**src/rtl/riscv_insn_encoder.sv**
```systemverilog
// Program loader: encodes one RV32I instruction per request and writes it to
// instruction memory at an auto-incrementing word address.
module riscv_insn_encoder #(
  parameter int ADDR_W    = 10,
  parameter int BASE_ADDR = 0
) (
  input  logic              clk,
  input  logic              rst,
  input  logic              req_valid,
  output logic              req_ready,
  input  logic [4:0]        req_op,
  input  logic [4:0]        req_funct,
  input  logic [4:0]        req_rd,
  input  logic [4:0]        req_rs1,
  input  logic [4:0]        req_rs2,
  input  logic [20:0]       req_imm,
  output logic              mem_we,
  output logic [ADDR_W-1:0] mem_addr,
  output logic [31:0]       mem_wdata,
  input  logic              mem_ack,
  output logic [ADDR_W:0]   count,
  output logic              full,
  output logic              done,
  output logic              err
);

  localparam logic [1:0] S_IDLE = 2'd0;
  localparam logic [1:0] S_ENC  = 2'd1;
  localparam logic [1:0] S_WR   = 2'd2;
  localparam logic [1:0] S_HALT = 2'd3;

  localparam logic [4:0] OP_R    = 5'h0C;
  localparam logic [4:0] OP_I    = 5'h04;
  localparam logic [4:0] OP_LD   = 5'h00;
  localparam logic [4:0] OP_ST   = 5'h08;
  localparam logic [4:0] OP_BR   = 5'h18;
  localparam logic [4:0] OP_JAL  = 5'h1B;
  localparam logic [4:0] OP_JALR = 5'h19;
  localparam logic [4:0] OP_SYS  = 5'h1C;

  localparam logic [ADDR_W-1:0] BASE_A = ADDR_W'(BASE_ADDR);

  logic [1:0]        state_q, state_d;
  logic [4:0]        op_q, op_d, rd_q, rd_d, rs1_q, rs1_d, rs2_q, rs2_d;
  logic [3:0]        funct_q, funct_d;
  logic [20:0]       imm_q, imm_d;
  logic              mem_we_q, mem_we_d;
  logic [ADDR_W-1:0] mem_addr_q, mem_addr_d;
  logic [31:0]       mem_wdata_q, mem_wdata_d;
  logic [ADDR_W:0]   count_q, count_d;
  logic              err_q, err_d;

  logic [31:0] enc_word;
  logic        enc_legal;
  logic [2:0]  f3;
  logic [6:0]  opc;
  logic        accept;
  logic        unused_funct3;

  // funct bit 3 carries no meaning in any supported encoding
  assign unused_funct3 = req_funct[3];

  assign full      = count_q[ADDR_W];
  assign done      = (state_q == S_HALT);
  assign req_ready = (state_q == S_IDLE) & ~full & ~done;
  assign accept    = req_valid & req_ready;
  assign f3        = funct_q[2:0];
  assign opc       = {op_q, 2'b11};

  always_comb begin
    enc_word  = 32'h0;
    enc_legal = 1'b1;
    case (op_q)
      OP_R:    enc_word = {1'b0, funct_q[3], 5'b0, rs2_q, rs1_q, f3, rd_q, opc};
      OP_I: begin
        if (f3 == 3'd1 || f3 == 3'd5)
          enc_word = {1'b0, funct_q[3], 5'b0, imm_q[4:0], rs1_q, f3, rd_q, opc};
        else
          enc_word = {imm_q[11:0], rs1_q, f3, rd_q, opc};
      end
      OP_LD: begin
        enc_word  = {imm_q[11:0], rs1_q, f3, rd_q, opc};
        enc_legal = (f3 == 3'd0) || (f3 == 3'd2);
      end
      OP_JALR: enc_word = {imm_q[11:0], rs1_q, 3'b000, rd_q, opc};
      OP_ST:   enc_word = {imm_q[11:5], rs2_q, rs1_q, f3, imm_q[4:0], opc};
      OP_BR: begin
        enc_word  = {imm_q[12], imm_q[10:5], rs2_q, rs1_q, f3, imm_q[4:1], imm_q[11], opc};
        enc_legal = ((f3 == 3'd0) || (f3 == 3'd1) || (f3 == 3'd5)) && !imm_q[0];
      end
      OP_JAL: begin
        enc_word  = {imm_q[20], imm_q[10:1], imm_q[11], imm_q[19:12], rd_q, opc};
        enc_legal = !imm_q[0];
      end
      OP_SYS:  enc_word = 32'h0000_0073;
      default: enc_legal = 1'b0;
    endcase
  end

  always_comb begin
    state_d     = state_q;
    op_d        = op_q;
    funct_d     = funct_q;
    rd_d        = rd_q;
    rs1_d       = rs1_q;
    rs2_d       = rs2_q;
    imm_d       = imm_q;
    mem_we_d    = mem_we_q;
    mem_addr_d  = mem_addr_q;
    mem_wdata_d = mem_wdata_q;
    count_d     = count_q;
    err_d       = err_q;
    case (state_q)
      S_IDLE: begin
        if (accept) begin
          op_d    = req_op;
          funct_d = {req_funct[4], req_funct[2:0]};
          rd_d    = req_rd;
          rs1_d   = req_rs1;
          rs2_d   = req_rs2;
          imm_d   = req_imm;
          state_d = S_ENC;
        end
      end
      S_ENC: begin
        if (enc_legal) begin
          mem_wdata_d = enc_word;
          mem_we_d    = 1'b1;
          state_d     = S_WR;
        end else begin
          err_d   = 1'b1;
          state_d = S_IDLE;
        end
      end
      S_WR: begin
        if (mem_ack) begin
          mem_we_d   = 1'b0;
          count_d    = count_q + 1'b1;
          mem_addr_d = mem_addr_q + 1'b1;
          state_d    = (op_q == OP_SYS) ? S_HALT : S_IDLE;
        end
      end
      default: state_d = S_HALT;
    endcase
  end

  always_ff @(posedge clk or posedge rst) begin
    if (rst) begin
      state_q     <= S_IDLE;
      op_q        <= 5'h0;
      funct_q     <= 4'h0;
      rd_q        <= 5'h0;
      rs1_q       <= 5'h0;
      rs2_q       <= 5'h0;
      imm_q       <= 21'h0;
      mem_we_q    <= 1'b0;
      mem_addr_q  <= BASE_A;
      mem_wdata_q <= 32'h0;
      count_q     <= '0;
      err_q       <= 1'b0;
    end else begin
      state_q     <= state_d;
      op_q        <= op_d;
      funct_q     <= funct_d;
      rd_q        <= rd_d;
      rs1_q       <= rs1_d;
      rs2_q       <= rs2_d;
      imm_q       <= imm_d;
      mem_we_q    <= mem_we_d;
      mem_addr_q  <= mem_addr_d;
      mem_wdata_q <= mem_wdata_d;
      count_q     <= count_d;
      err_q       <= err_d;
    end
  end

  assign mem_we    = mem_we_q;
  assign mem_addr  = mem_addr_q;
  assign mem_wdata = mem_wdata_q;
  assign count     = count_q;
  assign err       = err_q;

endmodule

```
**config.mk**
```make
export PLATFORM = ihp-sg13g2
export DESIGN_NAME = riscv_insn_encoder
export DESIGN_NICKNAME = d
export VERILOG_FILES = /design/src/rtl/riscv_insn_encoder.sv
export SDC_FILE = /design/constraint.sdc
export NUM_CORES = 1
export LEC_CHECK = 0
export BUFFER_PORTS_ARGS = -buffer_cell sg13g2_buf_2
export CAP_MARGIN = 30
export CORE_ASPECT_RATIO = 1.75
export CORE_MARGIN = 25
export CORE_UTILIZATION = 49
export DETAILED_ROUTE_END_ITERATION = 10
export PLACE_DENSITY = 0.77
export SLEW_MARGIN = 20
export SYNTH_ARGS = -nofsm -noshare
export SYNTH_HDL_FRONTEND = slang
export SYNTH_SLANG_ARGS = --single-unit
export TNS_END_PERCENT = 50
```
**constraint.sdc**
```tcl
create_clock -name clk -period 2.7 [get_ports clk]
set_input_delay 0.27 -clock clk [delete_from_list [all_inputs] [get_ports clk]]
set_output_delay 0.27 -clock clk [all_outputs]
set_load 0.03 [all_outputs]
```
==> impl_results.md, run 1 <==
- Routed Antenna Nets: 0
- Vias/cell: roughly 6
- GRT Residual Overflow: 0
- Worst hold slack: about 170 ps
- Kind of critical path: register to register
- Setup bufs post-CTS: 0
- I/O pin count: 108
- Final wirelength: 15500 um
- Util after Layout: 0.621
- P&R area growth vs syn: 22.3%
- Starting Density: 0.508
- Power Dens Cells: 576 mW/mm^2
- Pre-antenna DRT Iters: 4
- CP Launch Point: op_q[3]
- Clock latency at the later pin of the worst-skew pair: 290 ps
- Die Wd: 148 um
- Initial antenna violation count: 0
- Total track usage: 0.0678
- CP Capture Type: register
- Post-synthesis instance area: 0.00819 sq mm
- Setup TNS: 0 ps
- Standard-cell rows: 44
- Final clock skew: 7.24 ps
- Slew HR: 0.869
- Avg Inst Size Synth: 22.2 sq um
- Most frequent cells in the layout: buf_2 (106), dfrbpq_1 (101), mux2_1 (73)
- Die height: 221 um
- Commonest non-fill, non-tap cell in the layout: buf_2
- Final Slew Violations: 0
- Worst R2R Start: op_q[3]
- CTS tree: built
- Final net count: roughly 560
- Worst path required time: 2870 ps
- LEAKAGE: approximately 460 nW
- Place WS: 858 ps
- Period utilization: 0.690
- Routability cong.: 0.530
- Post-CTS Hold Buffers: 0
- Origin of the worst min-delay path: req_imm[14]
- Worst Tran Pin Value: about 330 ps
- Final non-filler cell total: 523
- CTS Buf Count: 17
- Max-fanout violation count: 1
- Clock transition at the registers of the reported paths: 30 ps
- Reg2Reg Setup Slack: around 840 ps
- Drt wl/cell: 29.6 um
- Clk root buf: buf_8
- Post-Synthesis Net Count: between 400 and 500
- # clock sinks: 101
- ANT cells: 0
- Vias in the first global route: 3370
- Dpl hpwl: roughly 12000 um
- Max IR drop VDD: roughly 4 mV
- Worst hold path class: input port to register
- YS warnings: 1
- Synthesized flop and latch total: a little over 100
- Placed Instances: 495
- Largest net degree at the start of global routing: 17
- Cell variety after synth: 33
- Deepest clock path buffer count: 2
- Power Total: 5.77 mW
- Final Hold Vio Count: 0
- FF-to-FF path depth: 8
- Hold Path Cell Cnt: 2
- CTS resizes: 0
- Fmax: 537 MHz
- Total number of vias: between 3000 and 4000
- Total core area: 0.0161 sq mm
- Final Setup Violations: 0
- RSZ-0062 raised after global routing: false
- CP Launch Type: register
- FILL cells: 780
- Worst setup margin: 838 ps
- Design area: roughly 0.010 sq mm
- Placed instance area: 0.00921 sq mm
- Post-synthesis cell count: roughly 370
- Port bufs: 106
- Sequential-to-total area share from yosys stat: 0.604
- Max cap viols: 0
- H-tree depth: 4
- Residual DRC count: 0
- First-pass GRT wire length: 24100 um
- Share of layout cells above drive strength 1: 0.250
- 1st-iter DRT viols: 125
- Fin crit period: around 1900 ps
- # Taps: 0
- Failing checks: max-fanout violations
- Die area: 0.0326 sq mm
- Critical Path Fanout Max: 8
- Worst EP arrival: around 2000 ps
- Status: finished, violations left
==> worst max-delay path, stage by stage, from the launching register on <==
cell,delay [ps]
dfrbpq_1,210
buf_1,170
nand2_1,170
o21ai_1,140
a221oi_1,170
a21oi_2,260
buf_1,230
buf_1,190
mux2_1,190
==> registers in the layout, summed over array words and instances (netlist names), 5 cells and up <==
signal and cells:
imm_q 21, count 11, rd_q 5, op_q 5, rs2_q 5, rs1_q 5, mem_addr 10, mem_wdata 31
==> logic make-up after synthesis <==
kind of cell	share of synthesized area
flops	0.604
compound gates	0.0494
mux	0.167
xor+xnor	0.0372
simple gates	0.0989
buf+inv	0.0434
==> cell usage after synthesis <==
cell,n,area [sq um]
dfrbpq_1,101,4950
mux2_1,73,1320
inv_1,28,152
nand2_1,23,167
o21ai_1,17,154
xnor2_1,14,203
buf_1,12,87.1
a22oi_1,9,97.6
and2_1,9,81.6
nor3_1,9,81.6
a21oi_1,8,72.6
nand3_1,7,63.5
nor2_1,7,50.8
xor2_1,7,102
nand2b_1,5,45.4
nand3b_1,5,63.5
or2_1,5,45.4
a21o_1,4,50.8
nand4_1,4,43.5
nor2b_1,4,36.3
buf_8,3,70.8
and2_2,2,21.8
mux2_2,2,39.9
or4_1,2,29.0
a21oi_2,1,14.5
a221oi_1,1,14.5
and3_1,1,12.7
and4_1,1,14.5
buf_16,1,45.4
nor2_2,1,10.9
nor2b_2,1,12.7
or3_1,1,12.7
or4_2,1,16.3
==> routing by layer <==
metal	track usage	vias to the layer above	wire [um]
Metal5	0	-	0
Metal4	0	0	318
Metal3	0.101	54	6560
Metal2	0.180	1389	8600
Metal1	-	1646	-
==> cell type report <==
| type | instances | area, sq um | share of cell area |
|---|---|---|---|
| flip-flops and latches | 101 | 4950 | 0.494 |
| multi-input cells | 224 | 2880 | 0.288 |
| repair buffers | 142 | 1220 | 0.122 |
| clock buffers | 17 | 749 | 0.0748 |
| inverters | 28 | 152 | 0.0152 |
| clock inverters | 11 | 59.9 | 0.00598 |
==> power by group <==
part | switching (mW) | internal [mW] | total [mW]
logic | 0.733 | 0.693 | 1.43
clock network | 0.431 | 0.898 | 1.33
registers | 0.237 | 2.78 | 3.01
==> final timing paths <==
kind | end
worst max-delay path | mem_wdata[7]
worst min-delay path | imm_q[14]
worst max register to register | mem_wdata[7]
worst min register to register | err
max in group asynchronous | rd_q[3]
min in group asynchronous | imm_q[14]
Note: power is estimated with default switching activity, not from simulation.
==> run 2: changes to the inputs <==
--- a/config.mk
+++ b/config.mk
@@ -11,7 +11,7 @@
 export CORE_MARGIN = 25
 export CORE_UTILIZATION = 49
 export DETAILED_ROUTE_END_ITERATION = 10
-export PLACE_DENSITY = 0.77
+export PLACE_DENSITY = 0.8
 export SLEW_MARGIN = 20
 export SYNTH_ARGS = -nofsm -noshare
 export SYNTH_HDL_FRONTEND = slang
==> constraint.sdc (replaced) <==
create_clock -name clk -period 1.5 [get_ports clk]
set_input_delay 0.15 -clock clk [delete_from_list [all_inputs] [get_ports clk]]
set_output_delay 0.15 -clock clk [all_outputs]
set_load 0.03 [all_outputs]
==> run 2 against run 1 <==
  * The run still ends with max-fanout violations unresolved
  * First-iteration DRC count rose by 22%
  * Die area did not move
  * Clock skew fell by 2.0 ps
  * Worst setup slack got worse by 730 ps
  * Largest cell class unchanged
==> impl_results.md, run 2 (same netlist as run 1, synthesis figures left out) <==
- Final Setup Violations: 0 (unchanged)
- GRT Residual Overflow: 0 (unchanged)
- Design area: 0.0101 sq mm (+1.3%)
- Die area: 0.0326 sq mm (unchanged)
- Worst path required time: 1680 ps (-1190 ps)
- Total number of vias: 3141 (+1.7%)
- Kind of critical path: register to register
- Power Dens Cells: 1030 mW/mm^2 (+80%)
- Worst EP arrival: 1570 ps (-460 ps)
- Max-fanout violation count: 1 (unchanged)
- Final wirelength: 15900 um (+3.1%)
- Share of layout cells above drive strength 1: 0.262 (+0.0112)
- Initial antenna violation count: 0 (unchanged)
- Worst R2R Start: op_q[3]
- CP Capture Type: register
- RSZ-0062 raised after global routing: false
- Fmax: 717 MHz (+34%)
- Clock transition at the registers of the reported paths: 30 ps (about the same)
- Final clock skew: 5.26 ps (-1.99 ps)
- Max FFs per register: 31 (unchanged)
- Placed instance area: 0.00932 sq mm (+1.3%)
- Residual DRC count: 0 (unchanged)
- R2r endpoint: mem_wdata[16]
- Largest net degree at the start of global routing: 17 (unchanged)
- Worst hold path class: input port to register
- Status: finished, violations left
- Slew HR: 0.899 (+0.0298)
- Period utilization: 0.929 (+0.240)
- Reg2Reg Setup Slack: 110 ps (-730 ps)
- Die height: 221 um (unchanged)
- Final Slew Violations: 0 (unchanged)
- Max IR drop VDD: 10.3 mV (+150%)
- Routability cong.: 0.534 (+0.70%)
- Critical Path Fanout Max: 7 (-1)
- LEAKAGE: 450 nW (-1.7%)
- Dpl hpwl: 13000 um (+4.5%)
- Die Wd: 148 um (unchanged)
- Standard-cell rows: 44 (unchanged)
- Clk root buf: buf_8
- Post-CTS Hold Buffers: 0 (unchanged)
- Vias in the first global route: 3371 (+0.030%)
- Most frequent cells in the layout: buf_2 (111), dfrbpq_1 (101), mux2_1 (73)
- Deepest clock path buffer count: 2 (unchanged)
- Setup TNS: 0 ps (unchanged)
- Routed Antenna Nets: 0 (unchanged)
- H-tree depth: 4 (unchanged)
- I/O pin count: 108 (unchanged)
- CTS tree: built
- Drt wl/cell: 29.8 um (+0.76%)
- Worst Tran Pin Value: 253 ps (-74.8 ps)
- Hold Path Cell Cnt: 2 (unchanged)
- Pre-antenna DRT Iters: 4 (unchanged)
- Total track usage: 0.0695 (+0.00166)
- P&R area growth vs syn: 23.9%
- Max cap viols: 0 (unchanged)
- CTS resizes: 0 (unchanged)
- FF-to-FF path depth: 8 (unchanged)
- Setup bufs post-CTS: 0 (unchanged)
- Worst-case hold path end point: rs2_q[1]
- Fin crit period: 1390 ps (-468 ps)
- CTS Buf Count: 17 (unchanged)
- ANT cells: 0 (unchanged)
- Total core area: 0.0161 sq mm (unchanged)
- 1st-iter DRT viols: 152 (+22%)
- Starting Density: 0.508 (unchanged)
- Final net count: 576 (+2.1%)
- # Taps: 0 (unchanged)
- # clock sinks: 101 (unchanged)
- Failing checks: max-fanout violations
- CP Launch Type: register
- Commonest non-fill, non-tap cell in the layout: buf_2
- First-pass GRT wire length: 24400 um (+1.4%)
- Port bufs: 106 (unchanged)
- Origin of the worst min-delay path: req_rs2[1]
- Final Hold Vio Count: 0 (unchanged)
- Vias/cell: 5.87 (-0.60%)
- Clock latency at the later pin of the worst-skew pair: 290 ps (about the same)
run 2: stage by stage:
step | setup WS [ps] | hold slack, ps | power (mW) | std cells | util
after floorplan | 103 | 281 | 7.31 | 369 | -
after global placement | 135 | 272 | 8.03 | 507 | 0.578
after detailed placement | 58.0 | 273 | 8.14 | 507 | 0.578
after CTS | 43.3 | 29.3 | 10.6 | 535 | 0.628
after global routing | 22.7 | 21.6 | 10.9 | 535 | 0.629
final | 106 | 48.8 | 10.5 | 535 | 0.629
run 2: power by group:
| group | total, mW | switching [mW] | internal (mW) |
|---|---|---|---|
| sequential | 5.45 | 0.453 | 5.00 |
| clock | 2.38 | 0.766 | 1.62 |
| combinational | 2.66 | 1.36 | 1.30 |
| total | 10.5 | 2.57 | 7.92 |
run 2: layout make-up:
type | instances | area [sq um]
clock buffer | 17 | 749
multi-input combinational | 224 | 2890
fill | 784 | 5990
clock inverter | 11 | 59.9
sequential | 101 | 4950
timing repair buffer | 154 | 1340
inverter | 28 | 154
run 2: worst max-delay path by stage:
| stage | from | endpoint | depth (start not counted) |
|---|---|---|---|
| 3_3_place_gp | op_q[3] | mem_wdata[13] | 7 |
| 3_5_place_dp | op_q[3] | mem_wdata[19] | 7 |
| 4_1_cts | op_q[3] | mem_wdata[20] | 7 |
| 2_1_floorplan | count[10] | op_q[3] | 5 |
| 6_report | op_q[3] | mem_wdata[16] | 8 |
| 5_1_grt | op_q[0] | mem_wdata[21] | 7 |
run 2: worst max-delay path, cell delays in order, from the launching register on:
cell and delay (ps):
dfrbpq_1 220, buf_2 140, nand2_1 90, o21ai_1 110, a221oi_1 120, a21oi_2 150
buf_8 120, buf_2 130, mux2_1 180
run 2: metal layers:
metal	vias up	routed length, um	track usage
Metal5	-	0	0
Metal2	1422	8980	0.187
Metal1	1672	-	-
Metal3	47	6700	0.100
Metal4	0	258	0.00113
